## config.mk

```make
export PLATFORM = asap7
export DESIGN_NAME = instr_fetch_unit_flat
export DESIGN_NICKNAME = d
export VERILOG_FILES = /design/src/rtl/instr_fetch_unit_if.sv /design/src/rtl/instr_fetch_unit.sv /design/src/flat_wrapper.sv
export SDC_FILE = /design/constraint.sdc
export NUM_CORES = 1
export LEC_CHECK = 0
export BUFFER_PORTS_ARGS = -buffer_cell BUFx2_ASAP7_75t_R
export CELL_PAD_IN_SITES_DETAIL_PLACEMENT = 1
export CELL_PAD_IN_SITES_GLOBAL_PLACEMENT = 1
export CORE_UTILIZATION = 30
export CORNER = TC
export CTS_CLUSTER_DIAMETER = 8
export CTS_CLUSTER_SIZE = 10
export DETAILED_ROUTE_END_ITERATION = 8
export GPL_ROUTABILITY_DRIVEN = 0
export GPL_TIMING_DRIVEN = 0
export HOLD_SLACK_MARGIN = 15.0
export PLACE_DENSITY = 0.77
export SLEW_MARGIN = 20
export SYNTH_ARGS = -nofsm -noshare
export SYNTH_HDL_FRONTEND = slang
export SYNTH_SLANG_ARGS = --single-unit
```

## constraint.sdc

```tcl
# times in ps, capacitances in fF
create_clock -name clk -period 480 [get_ports clk]
set_input_delay 120 -clock clk [delete_from_list [all_inputs] [get_ports clk]]
set_output_delay 120 -clock clk [all_outputs]
set_load 1 [all_outputs]
```

## src/rtl/instr_fetch_unit_if.sv

```systemverilog
// ---------------------------------------------------------------------------
// instr_fetch_unit_if
// Instruction-memory read bus between the fetch sequencer and the memory.
//   im_req    : one-cycle read request pulse (fetch unit -> memory)
//   im_addr   : read address, mirrors the fetch unit PC (fetch unit -> memory)
//   im_rdata  : returned instruction word, valid with im_valid (memory -> fetch unit)
//   im_valid  : read data valid, variable latency (memory -> fetch unit)
// Modports: master = fetch unit side, slave = memory side.
// ---------------------------------------------------------------------------
interface instr_fetch_unit_if #(
    parameter int ADDR_W = 8,
    parameter int DATA_W = 16
);
    logic              im_req;
    logic [ADDR_W-1:0] im_addr;
    logic [DATA_W-1:0] im_rdata;
    logic              im_valid;

    modport master (
        output im_req,
        output im_addr,
        input  im_rdata,
        input  im_valid
    );

    modport slave (
        input  im_req,
        input  im_addr,
        output im_rdata,
        output im_valid
    );
endinterface

```

## src/rtl/instr_fetch_unit.sv

```systemverilog
// ---------------------------------------------------------------------------
// instr_fetch_unit
// Fetch sequencer upstream of the instruction register. A fetch request issues
// the PC to instruction memory, waits for the variable-latency returned word,
// presents it to the IR with a one-cycle write strobe and advances the PC.
// Jumps load the PC while idle; a memory that never answers trips a sticky
// timeout flag.
// Ports:
//   clk         : system clock, rising edge
//   rst_n       : asynchronous active-low reset
//   i_fetch     : fetch request, sampled in IDLE only
//   i_jump      : load PC from i_jump_addr, sampled in IDLE only
//   i_jump_addr : jump target
//   im_bus      : instruction-memory bus (master side)
//   o_ir_data   : registered instruction word to the IR input bus
//   o_ir_wr     : IR write strobe, one-cycle pulse
//   o_busy      : high in any state other than IDLE
//   o_done      : one-cycle pulse coincident with o_ir_wr
//   o_err       : sticky timeout flag, cleared by the next accepted fetch
//   o_pc        : current PC
// ---------------------------------------------------------------------------
module instr_fetch_unit #(
    parameter int                ADDR_W   = 8,
    parameter int                DATA_W   = 16,
    parameter logic [ADDR_W-1:0] RESET_PC = '0,
    parameter int                TIMEOUT  = 15
) (
    input  logic                    clk,
    input  logic                    rst_n,
    input  logic                    i_fetch,
    input  logic                    i_jump,
    input  logic [ADDR_W-1:0]       i_jump_addr,
    instr_fetch_unit_if.master      im_bus,
    output logic [DATA_W-1:0]       o_ir_data,
    output logic                    o_ir_wr,
    output logic                    o_busy,
    output logic                    o_done,
    output logic                    o_err,
    output logic [ADDR_W-1:0]       o_pc
);

    localparam int CNT_W = (TIMEOUT < 2) ? 1 : $clog2(TIMEOUT + 1);
    // Counter value seen on the TIMEOUT-th consecutive WAIT cycle.
    localparam logic [CNT_W-1:0] LAST_WAIT = CNT_W'(TIMEOUT - 1);

    typedef enum logic [1:0] {
        IDLE = 2'd0,
        REQ  = 2'd1,
        WAIT = 2'd2,
        LOAD = 2'd3
    } state_t;

    state_t            r_state;
    logic [ADDR_W-1:0] r_pc;
    logic [DATA_W-1:0] r_ir_data;
    logic [CNT_W-1:0]  r_wait_cnt;
    logic              r_im_req;
    logic              r_ir_wr;
    logic              r_done;
    logic              r_busy;
    logic              r_err;

    // Strobes and busy are registered alongside the state transition so each
    // one is high exactly while the FSM sits in the corresponding state.
    always_ff @(posedge clk or negedge rst_n) begin
        if (!rst_n) begin
            r_state    <= IDLE;
            r_pc       <= RESET_PC;
            r_ir_data  <= '0;
            r_wait_cnt <= '0;
            r_im_req   <= 1'b0;
            r_ir_wr    <= 1'b0;
            r_done     <= 1'b0;
            r_busy     <= 1'b0;
            r_err      <= 1'b0;
        end else begin
            r_im_req <= 1'b0;
            r_ir_wr  <= 1'b0;
            r_done   <= 1'b0;
            case (r_state)
                IDLE: begin
                    // The jump target lands in r_pc at the same edge that
                    // enters REQ, so a combined jump+fetch reads jump_addr.
                    if (i_jump) begin
                        r_pc <= i_jump_addr;
                    end
                    if (i_fetch) begin
                        r_state  <= REQ;
                        r_err    <= 1'b0;
                        r_im_req <= 1'b1;
                        r_busy   <= 1'b1;
                    end
                end
                REQ: begin
                    r_wait_cnt <= '0;
                    r_state    <= WAIT;
                end
                WAIT: begin
                    // Valid is checked first so it wins on the last WAIT cycle.
                    if (im_bus.im_valid) begin
                        r_ir_data <= im_bus.im_rdata;
                        r_state   <= LOAD;
                        r_ir_wr   <= 1'b1;
                        r_done    <= 1'b1;
                    end else begin
                        r_wait_cnt <= r_wait_cnt + CNT_W'(1);
                        if (r_wait_cnt == LAST_WAIT) begin
                            r_err   <= 1'b1;
                            r_busy  <= 1'b0;
                            r_state <= IDLE;
                        end
                    end
                end
                LOAD: begin
                    r_pc    <= r_pc + ADDR_W'(1);
                    r_busy  <= 1'b0;
                    r_state <= IDLE;
                end
                default: begin
                    r_busy  <= 1'b0;
                    r_state <= IDLE;
                end
            endcase
        end
    end

    assign im_bus.im_req  = r_im_req;
    assign im_bus.im_addr = r_pc;
    assign o_ir_data      = r_ir_data;
    assign o_ir_wr        = r_ir_wr;
    assign o_busy         = r_busy;
    assign o_done         = r_done;
    assign o_err          = r_err;
    assign o_pc           = r_pc;

endmodule
```

## src/flat_wrapper.sv

```systemverilog
// flat-port wrapper written by rule: the top's interface ports become plain ports
module instr_fetch_unit_flat 
#(
    parameter int                ADDR_W   = 8,
    parameter int                DATA_W   = 16,
    parameter logic [ADDR_W-1:0] RESET_PC = '0,
    parameter int                TIMEOUT  = 15
)
  (clk, rst_n, i_fetch, i_jump, i_jump_addr, o_ir_data, o_ir_wr, o_busy, o_done, o_err, o_pc, im_bus_im_req, im_bus_im_addr, im_bus_im_rdata, im_bus_im_valid);
  instr_fetch_unit_if #(.ADDR_W(ADDR_W), .DATA_W(DATA_W)) im_bus_i ();
  input  logic clk;
  input  logic rst_n;
  input  logic i_fetch;
  input  logic i_jump;
  input  logic [ADDR_W-1:0] i_jump_addr;
  output logic [DATA_W-1:0] o_ir_data;
  output logic o_ir_wr;
  output logic o_busy;
  output logic o_done;
  output logic o_err;
  output logic [ADDR_W-1:0] o_pc;
  output wire logic [$bits(im_bus_i.im_req)-1:0] im_bus_im_req;
  output wire logic [$bits(im_bus_i.im_addr)-1:0] im_bus_im_addr;
  input wire logic [$bits(im_bus_i.im_rdata)-1:0] im_bus_im_rdata;
  input wire logic [$bits(im_bus_i.im_valid)-1:0] im_bus_im_valid;
  assign im_bus_im_req = im_bus_i.im_req;
  assign im_bus_im_addr = im_bus_i.im_addr;
  assign im_bus_i.im_rdata = im_bus_im_rdata;
  assign im_bus_i.im_valid = im_bus_im_valid;
  instr_fetch_unit #(.ADDR_W(ADDR_W), .DATA_W(DATA_W), .RESET_PC(RESET_PC), .TIMEOUT(TIMEOUT)) u_core (.clk(clk), .rst_n(rst_n), .i_fetch(i_fetch), .i_jump(i_jump), .i_jump_addr(i_jump_addr), .im_bus(im_bus_i), .o_ir_data(o_ir_data), .o_ir_wr(o_ir_wr), .o_busy(o_busy), .o_done(o_done), .o_err(o_err), .o_pc(o_pc));
endmodule
```

==> results.py, run 1 <==
metrics = {
    "run_status": {
        "outcome": "finished clean",
    },
    "timing": {
        "slew_headroom_pct": 53.6,
        "slew_violations": 0,
        "timing.hold.ws_ps": 57.6,
        "finalClockSkew_ps": 6.18,
        "fmax_ghz": 3.11,
        "final_hold_viol_count": 0,
        "setup_viol": 0,
        "rsz0062_at_grt": "no",
        "max_slew.worst_pin.slew_ps": 148,
        "period_share_pct": 66.9,
        "setup_tns_ps": 0,
        "period_needed_ps": 321,
    },
    "clock_tree": {
        "cts_buffers": 5,
        "cts-resized-gates": 0,
        "cts_hold_buf": 0,
        "clock_sink_count": 34,
        "cts_setup_buffers": 0,
        "htree_levels": 2,
        "cts_tree": "done",
        "clk_pin_slew_ps": 31,
        "cts_root_buffer": "BUFx2",
        "insertion_delay_ps": 53,
        "cts_buffer_depth": 2,
    },
    "layout": {
        "fin_cells": 354,
        "synthToLayoutAreaGrowth_pct": 34.8,
        "fin_area_um2": 33.7,
        "nets": 316,
        "drive_above_1_share_pct": 42.0,
        "diodes": 0,
    },
    "floorplanning": {
        "die_h_um": 11.1,
        "dieArea_um2": 124,
        "rows": 33,
        "ioPinCount": 66,
        "coreArea_um2": 80.8,
        "die_width_um": 11.1,
        "initial_core_util_pct": 30.9,
    },
    "place": {
        "placed_cells": 346,
        "dpl-instance-area_um2": 33.1,
        "dp_hpwl_um": 426,
        "io_buffers": 65,
    },
    "critical_path": {
        "critical_path_class": "reg -> out",
        "r2r_slack_ps": 195,
        "endpoint_kind": "output port",
        "worstReg2RegEnd": "u_core.o_ir_data[6]",
        "worstPathCellList": "INVx1, BUFx2, BUFx2",
        "cp.required_ps": 360,
        "critPathMostFrequentCell": "BUFx2",
        "slowest_stage": "DFFASRHQNx1",
        "cp-start-kind": "register",
        "cp-startpoint": "u_core.im_bus.im_addr[0]",
        "r2r_cells": 7,
        "cp-endpoint": "o_pc[0]",
        "slowest_delay_ps": 80,
        "cp_data_arrival_time_ps": 201,
        "critPathMaxFanout": 6,
        "regToRegStartpoint": "u_core.r_state[0]",
    },
    "route": {
        "via_per_inst": 5.53,
        "wl_per_cell_um": 1.56,
        "vias": 1958,
        "drc": 0,
        "ant_nets": 0,
        "drtIter0Drc": 49,
        "firstDrtPassIters": 3,
        "routed_wl_um": 553,
    },
    "synthesis": {
        "synth-main-ff-cell": "DFFASRHQNx1",
        "synth_seq_cells": 34,
        "synth_area_leaders": "DFFASRHQNx1, AO21x1, AND2x2",
        "synth_top_area_share_pct": 51.6,
        "async_flop_share_pct": 100,
        "synth_common_cells": "INVx1, DFFASRHQNx1, AO21x1",
        "synthesis.area_um2": 25.0,
        "synth.distinct_cells": 22,
        "synth_warnings": 1,
        "syn_inst": 182,
        "ys_seq_area_share_pct": 51.6,
        "yosys.cell_count.top_type": "INVx1",
        "avgSynthCellArea_um2": 0.137,
        "synth.largest_area_cell": "DFFASRHQNx1",
    },
    "grt": {
        "grt_use_m2_pct": 11.5,
        "grt_util_m3_pct": 11.4,
        "grt_busiest_layer": "M2",
        "grt_pass1_wl_um": 890,
        "grt_usage_pct": 5.61,
        "grt_pass1_vias": 1973,
        "use_m4_pct": 2.22,
        "grt_max_degree": 35,
        "grt_overflow": 0,
    },
    "pwr": {
        "p_per_area_nw_per_um2": 12200,
        "max-vdd-ir-drop_v": 0.00220,
        "p_leak_nw": 22.5,
    },
    "hold_path": {
        "hold_path.class": "reg -> reg",
    },
    "job": {
        "maxCapViolations": 0,
    },
}
worst min-delay path by stage:
stage	startpoint	end	cells past startpoint
after floorplan	u_core.o_err	u_core.o_err	1
after global placement	u_core.o_err	u_core.o_err	1
after detailed placement	u_core.o_err	u_core.o_err	1
after CTS	u_core.o_err	u_core.o_err	1
after global routing	u_core.o_err	u_core.o_err	1
final	u_core.o_err	u_core.o_err	1
where the power goes:
group	leakage (nW)	switching (mW)	internal, mW	total [mW]
clock network	0.554	0.0283	0.0155	0.0439
registers	5.72	0.0211	0.131	0.152
logic	16.2	0.102	0.113	0.215
through the flow:
step           total power, mW  setup slack (ps)  util [%]
5_1_grt                  0.431               152      41.7
2_1_floorplan            0.303               191         -
6_report                 0.411               159      41.7
3_5_place_dp             0.374               133      40.9
3_3_place_gp             0.370               132      40.9
4_1_cts                  0.417               157      41.7
logic make-up (layout without fill, tap and decap cells):
group / after synthesis / count (layout) / synth area share (%)
AO/OA/AOI/OAI: 45 / 45 / 18.4
flip-flops: 34 / 34 / 51.6
other: 1 / 34 / 0.175
buffers and inverters: 54 / 127 / 12.2
AND/OR/NAND/NOR: 48 / 48 / 17.6
registers in the layout (all words and copies together), names as in the netlist:
| signal | flops |
|---|---|
| u_core.o_busy | 1 |
| u_core.im_bus.im_req | 1 |
| u_core.o_ir_data | 16 |
| u_core.o_err | 1 |
| u_core.r_state | 2 |
| u_core.o_ir_wr | 1 |
| u_core.r_wait_cnt | 4 |
| u_core.im_bus.im_addr | 8 |
area by class of cell:
type,count,area [µm²]
Clock inverter,1,0.0729
Buffer,16,1.36
Timing Repair Buffer,65,4.74
Inverter,38,1.69
Sequential cell,34,12.9
Multi-Input combinational cell,93,9.01
Fill cell,565,47.2
Tie cell,34,1.49
Clock buffer,7,0.510
Tap cell,66,1.92
worst max-delay path, delay by kind of cell (launching register included):
| kind | cells | cell delay, ps |
|---|---|---|
| buf+inv | 3 | 71 |
| flops | 1 | 80 |
layer usage:
metal / up-vias / routed length [µm] / part of all wire [%]
M1: 760 / - / -
M2: 1062 / 208 / 38
M3: 92 / 267 / 48
M4: 44 / 41 / 7.4
M5: 0 / 36 / 6.5
M6: 0 / 0 / 0
M7: - / 0 / 0
layout by cell type (no fill, tap or decap):
cell,count
OR2x2,3
OA21x2,4
AO32x1,5
INVx1,37
OAI21x1,3
TIEHIx1,34
AOI21x1,1
AO221x1,4
OA211x2,4
INVx3,2
AO21x1,24
NAND3x1,1
BUFx2,85
OR3x1,7
AND2x2,20
OR4x1,3
NOR2x1,7
AND3x1,4
OR5x1,3
DFFASRHQNx1,34
BUFx6f,2
BUFx4f,1
Note: power is estimated with default switching activity, not from simulation.
==> run 2: changes to the inputs <==
- ABC_AREA: not set -> 1
- PLACE_DENSITY: 0.77 -> 0.78
- clock period: 480 -> 290 ps (I/O delays scaled with it)
==> run 2 against run 1 <==
  * Clock skew is 1.6 ps lower
  * Core utilization fell by 1.1 points
  * Non-clock buffer count rose by 1
  * Via count increased by 5.9%
  * Sequential power up 70%
  * Power up 95%
  * Design area is 8.1% higher
  * Sequential cell count unchanged
  * Area after synthesis is 9.8% higher
  * Global-route usage down 0.095 points
  * Critical path type unchanged
  * Largest cell class unchanged
  * Highest routed layer unchanged
==> results.py, run 2 <==
metrics = {
    "layout": {
        "synthToLayoutAreaGrowth_pct": 32.7,
        "nets": 337,
        "final_common_cell": "BUFx2",
        "drive_above_1_share_pct": 34.6,
        "fin_area_um2": 36.4,
        "largest_reg_flops": 16,
        "fillers": 620,
        "final_cell_mix": "BUFx2, INVx1, DFFASRHQNx1, TIEHIx1, AO21x1",
        "diodes": 0,
    },
    "hold_path": {
        "hold_path.class": "in -> reg",
    },
    "pwr": {
        "power.share.clock_pct": 11.8,
        "max-vdd-ir-drop_v": 0.00395,
        "internal-power_mw": 0.486,
        "p_sw_share_pct": 39.5,
        "p_per_area_nw_per_um2": 22000,
        "p_seq_share_pct": 32.1,
        "p_sw_mw": 0.317,
        "comb_power_share_pct": 56.0,
        "p_leak_nw": 24.1,
    },
    "grt": {
        "grt_pass1_vias": 2123,
        "grt_usage_pct": 5.51,
        "grt_max_degree": 35,
        "grt_overflow": 0,
        "grt_pass1_wl_um": 963,
    },
    "timing": {
        "rsz0062_at_grt": "no",
        "setup_viol": 0,
        "fmax_ghz": 3.75,
        "max_slew.worst_pin.slew_ps": 157,
        "period_needed_ps": 267,
        "setup_tns_ps": 0,
        "period_share_pct": 92.0,
        "finalClockSkew_ps": 4.58,
        "slew_violations": 0,
        "slew_headroom_pct": 50.9,
        "final_hold_viol_count": 0,
    },
    "route": {
        "vias": 2074,
        "drtIter0Drc": 63,
        "wl_per_cell_um": 1.55,
        "firstDrtPassIters": 3,
        "via_per_inst": 5.47,
        "ant_nets": 0,
        "drc": 0,
        "routed_wl_um": 588,
    },
    "clock_tree": {
        "insertion_delay_ps": 52,
        "cts_hold_buf": 0,
        "cts_setup_buffers": 0,
        "cts-resized-gates": 0,
        "clock_sink_count": 34,
        "htree_levels": 2,
        "cts_buffers": 5,
        "clk_pin_slew_ps": 34,
        "cts_tree": "done",
        "cts_root_buffer": "BUFx2",
        "cts_buffer_depth": 2,
    },
    "synthesis": {
        "synth_warnings": 1,
        "synth.distinct_cells": 30,
        "ys_seq_area_share_pct": 47.0,
        "syn_inst": 204,
        "yosys.cell_count.top_type": "INVx1",
        "async_flop_share_pct": 100,
        "synth_seq_cells": 34,
        "synth_common_cells": "INVx1, DFFASRHQNx1, AO21x1",
        "avgSynthCellArea_um2": 0.135,
        "synth-main-ff-cell": "DFFASRHQNx1",
        "synth.largest_area_cell": "DFFASRHQNx1",
        "synth_top_area_share_pct": 47.0,
        "synthesis.area_um2": 27.4,
        "synth_area_leaders": "DFFASRHQNx1, AO21x1, INVx1",
    },
    "floorplanning": {
        "rows": 35,
        "die_width_um": 11.6,
        "ioPinCount": 66,
        "dieArea_um2": 134,
        "die_h_um": 11.6,
        "initial_core_util_pct": 30.6,
        "coreArea_um2": 89.8,
    },
    "critical_path": {
        "endpoint_kind": "output port",
        "cp-start-kind": "register",
        "critical_path_class": "reg -> out",
        "cp.required_ps": 218,
        "critPathMaxFanout": 4,
        "cp_data_arrival_time_ps": 194,
    },
    "job": {
        "maxCapViolations": 0,
    },
    "place": {
        "dpl-instance-area_um2": 35.6,
        "io_buffers": 64,
        "dp_hpwl_um": 459,
    },
    "run_status": {
        "outcome": "finished clean",
    },
}
[run 2: final timing paths]
| check | start | to | slack, ps | cells after the start |
|---|---|---|---|---|
| worst min-delay path | i_jump_addr[5] | u_core.im_bus.im_addr[5] | 36 | 3 |
| worst min register to register | u_core.o_busy | u_core.o_busy | 56 | 1 |
| max in group asynchronous | rst_n | u_core.r_state[0] | 214 | 1 |
| worst max register to register | u_core.r_state[0] | u_core.o_ir_data[3] | 37 | 6 |
| min in group asynchronous | rst_n | u_core.o_ir_data[11] | 43 | 1 |
| worst max-delay path | u_core.im_bus.im_addr[4] | o_pc[4] | 23 | 3 |
[run 2: per-layer routing]
metal	vias to the layer above	global-route usage, %	wire (µm)
M7	-	0	0
M6	0	0	0
M5	0	2.74	41
M4	49	1.81	39
M3	106	11.0	284
M2	1111	11.5	222
M1	808	-	-
[run 2: layout make-up]
type | instances | area, µm² | area share [%]
clock buffers | 7 | 0.744 | 2.04
plain buffers | 18 | 1.75 | 4.80
multi-input cells | 111 | 11.0 | 30.1
tie cells | 34 | 1.49 | 4.08
clock inverters | 1 | 0.0875 | 0.240
repair buffers | 64 | 4.67 | 12.8
inverters | 40 | 1.79 | 4.92
well taps | 70 | 2.04 | 5.60
flip-flops and latches | 34 | 12.9 | 35.4
[run 2: stage by stage]
step	utilization [%]	cells	setup WS, ps	hold slack (ps)	power, mW
2_1_floorplan	-	237	59.3	51.3	0.594
3_5_place_dp	39.6	371	38.7	57.5	0.718
6_report	40.6	379	23.2	36.2	0.803
3_3_place_gp	39.6	371	40.4	57.1	0.712
4_1_cts	40.6	379	19.3	33.9	0.812
5_1_grt	40.6	379	12.1	33.3	0.840
[run 2: worst max-delay path, stage by stage (launching register included)]
cell         delay, ps
DFFASRHQNx1         74
INVx1               27
BUFx2               24
BUFx2               17
[run 2: power groups by stage]
stage / Combinational [mW] / Clock, mW / Sequential, mW
floorplan: 0.336 / 0 / 0.258
global placement: 0.450 / 0 / 0.262
detailed placement: 0.455 / 0 / 0.263
CTS: 0.457 / 0.0974 / 0.258
global route: 0.477 / 0.101 / 0.261
finish: 0.450 / 0.0950 / 0.258
[run 2: cells by family after synthesis]
kind of cell           Yosys count  share of synthesized area [%]
buffers and inverters           58                           12.9
other                            1                          0.159
flip-flops                      34                           47.0
AO/OA/AOI/OAI                   53                           19.8
XOR/XNOR                         2                           1.17
AND/OR/NAND/NOR                 56                           19.0
==> run 3: changes to the inputs <==
- CORE_UTILIZATION: 30 -> 40
- PLACE_DENSITY: 0.78 -> 0.93
- clock period: 290 -> 257 ps (I/O delays scaled with it)
==> run 3 against run 2 <==
  * Cell count down 1.1%
  * Wire length up 0.17%
  * Critical path depth unchanged
  * Die area down 21%
  * Via count up 2.4%
  * Clock skew up 1.4 ps
  * Critical endpoint unchanged
  * Largest cell class unchanged
==> results.py, run 3 (same netlist as run 2, synthesis figures left out) <==
metrics = {
    "critical_path": {
        "crit_cells": 3,
        "r2r_cells": 6,
        "slowest_stage": "DFFASRHQNx1",
        "critPathMostFrequentCell": "BUFx2",
        "crit_family": "flip-flops",
        "cp-start-kind": "register",
        "worstPathCellList": "INVx2, BUFx2, BUFx2",
        "critPathMaxFanout": 4,
        "endpoint_kind": "output port",
        "crit_buf_inv": 3,
        "cp.required_ps": 193,
        "slowest_delay_ps": 76,
        "critical_path_class": "reg -> out",
        "cp_data_arrival_time_ps": 185,
    },
    "pwr": {
        "max-vdd-ir-drop_v": 0.00452,
        "p_sw_share_pct": 38.8,
        "p_leak_nw": 24.9,
        "comb_power_share_pct": 57.9,
        "p_seq_share_pct": 31.0,
        "p_per_area_nw_per_um2": 25300,
        "power.share.clock_pct": 11.1,
        "internal-power_mw": 0.569,
        "p_sw_mw": 0.361,
    },
    "route": {
        "drc": 0,
        "firstDrtPassIters": 2,
        "dr_wl_m3_um": 291,
        "vias": 2124,
        "drtIter0Drc": 57,
        "routed_wl_um": 589,
        "highest_layer": "M5",
        "dr_wl_m4_um": 42,
        "wl_m2_um": 222,
        "ant_nets": 0,
        "wl_per_cell_um": 1.57,
        "via_per_inst": 5.66,
    },
    "timing": {
        "finalClockSkew_ps": 5.98,
        "final_hold_viol_count": 0,
        "slew_violations": 0,
        "period_share_pct": 96.8,
        "fmax_ghz": 4.02,
        "worst_slack_ps": 8.22,
        "slew_headroom_pct": 52.3,
        "timing.hold.ws_ps": 30.0,
        "period_needed_ps": 249,
        "setup_viol": 0,
        "rsz0062_at_grt": "no",
        "max_slew.worst_pin.slew_ps": 153,
        "setup_tns_ps": 0,
    },
    "grt": {
        "grt_max_degree": 35,
        "grt_usage_pct": 6.96,
        "grt_pass1_wl_um": 969,
        "grt_pass1_vias": 2110,
        "grt_overflow": 0,
    },
    "place": {
        "dpl-instance-area_um2": 35.3,
        "placed_cells": 361,
        "dpl_worst_slack_ps": 4.16,
        "dp_hpwl_um": 454,
        "io_buffers": 64,
    },
    "layout": {
        "final_common_cell": "BUFx2",
        "largest_reg_flops": 16,
        "synthToLayoutAreaGrowth_pct": 33.8,
        "fin_cells": 375,
        "nets": 344,
        "drive_above_1_share_pct": 36.8,
        "fin_area_um2": 36.7,
        "fillers": 500,
        "diodes": 0,
        "final_cell_mix": "BUFx2, INVx1, DFFASRHQNx1, TIEHIx1, AO21x1",
    },
    "run_status": {
        "outcome": "finished clean",
    },
    "hold_path": {
        "hold_depth": 3,
        "hold_path.class": "in -> reg",
    },
    "floorplanning": {
        "initial_core_util_pct": 41.3,
        "die_width_um": 10.3,
        "coreArea_um2": 66.5,
        "ioPinCount": 66,
        "dieArea_um2": 106,
        "die_h_um": 10.3,
        "rows": 30,
    },
    "clock_tree": {
        "clk_pin_slew_ps": 30,
        "cts_tree": "done",
        "cts_hold_buf": 0,
        "cts_buffers": 5,
        "clock_sink_count": 34,
        "cts_root_buffer": "BUFx2",
        "htree_levels": 2,
        "cts_buffer_depth": 2,
        "insertion_delay_ps": 52,
    },
    "job": {
        "maxCapViolations": 0,
    },
}
-- run 3: changes by cell type in the layout (fill, tap and decap cells not counted), sizes merged --
| cell | change |
|---|---|
| INV | -1 |
| BUF | +7 |
-- run 3: per-stage QoR --
| step | total power, mW | util [%] |
|---|---|---|
| after global placement | 0.801 | 53.1 |
| after detailed placement | 0.811 | 53.1 |
| after floorplan | 0.671 | - |
| after global routing | 0.971 | 55.2 |
| after CTS | 0.917 | 54.4 |
| final | 0.930 | 55.2 |
-- run 3: path summary, 6_finish.rpt --
path                                            end  slack (ps)                startpoint
min                        u_core.im_bus.im_addr[3]          30            i_jump_addr[3]
min in group asynchronous      u_core.o_ir_data[13]          33                     rst_n
max in group asynchronous       u_core.o_ir_data[4]         188                     rst_n
max                                         o_pc[4]           8  u_core.im_bus.im_addr[4]
min reg2reg                           u_core.o_busy          56             u_core.o_busy
max reg2reg                u_core.im_bus.im_addr[7]          13         u_core.r_state[0]
-- run 3: power groups by stage --
stage	sequential, mW	combinational, mW	clock, mW
final	0.288	0.538	0.104
after global routing	0.292	0.570	0.109
after CTS	0.292	0.520	0.105
after detailed placement	0.299	0.512	0
after global placement	0.296	0.505	0
after floorplan	0.292	0.379	0
-- run 3: area by class of cell --
cell class	count	area, µm²	area share (%)
multi-input cells	111	11.0	29.9
flip-flops and latches	34	12.9	35.1
clock buffers	7	0.773	2.10
plain buffers	18	1.75	4.76
repair buffers	71	5.28	14.4
well taps	60	1.75	4.76
inverters	40	1.84	5.00
tie cells	34	1.49	4.05
-- run 3: repair_timing --
item,in CTS,in global routing
setup endpoints to repair,1,17
setup buffers,1,6
gates resized for setup,0,3
-- run 3: per-layer routing --
metal / vias to the layer above / global-route usage (%)
M1: 821 / -
M2: 1149 / 14.4
M3: 112 / 14.1
M4: 42 / 2.66
M5: 0 / 2.84
M6: 0 / 0
M7: - / 0
-- run 3: worst reg2reg max path, delay by kind of cell, from the launching register on --
kind | cells | stage delay (ps)
AND/OR/NAND/NOR | 3 | 65
flip-flops | 1 | 81
buffers and inverters | 2 | 69
AO/OA/AOI/OAI | 1 | 12
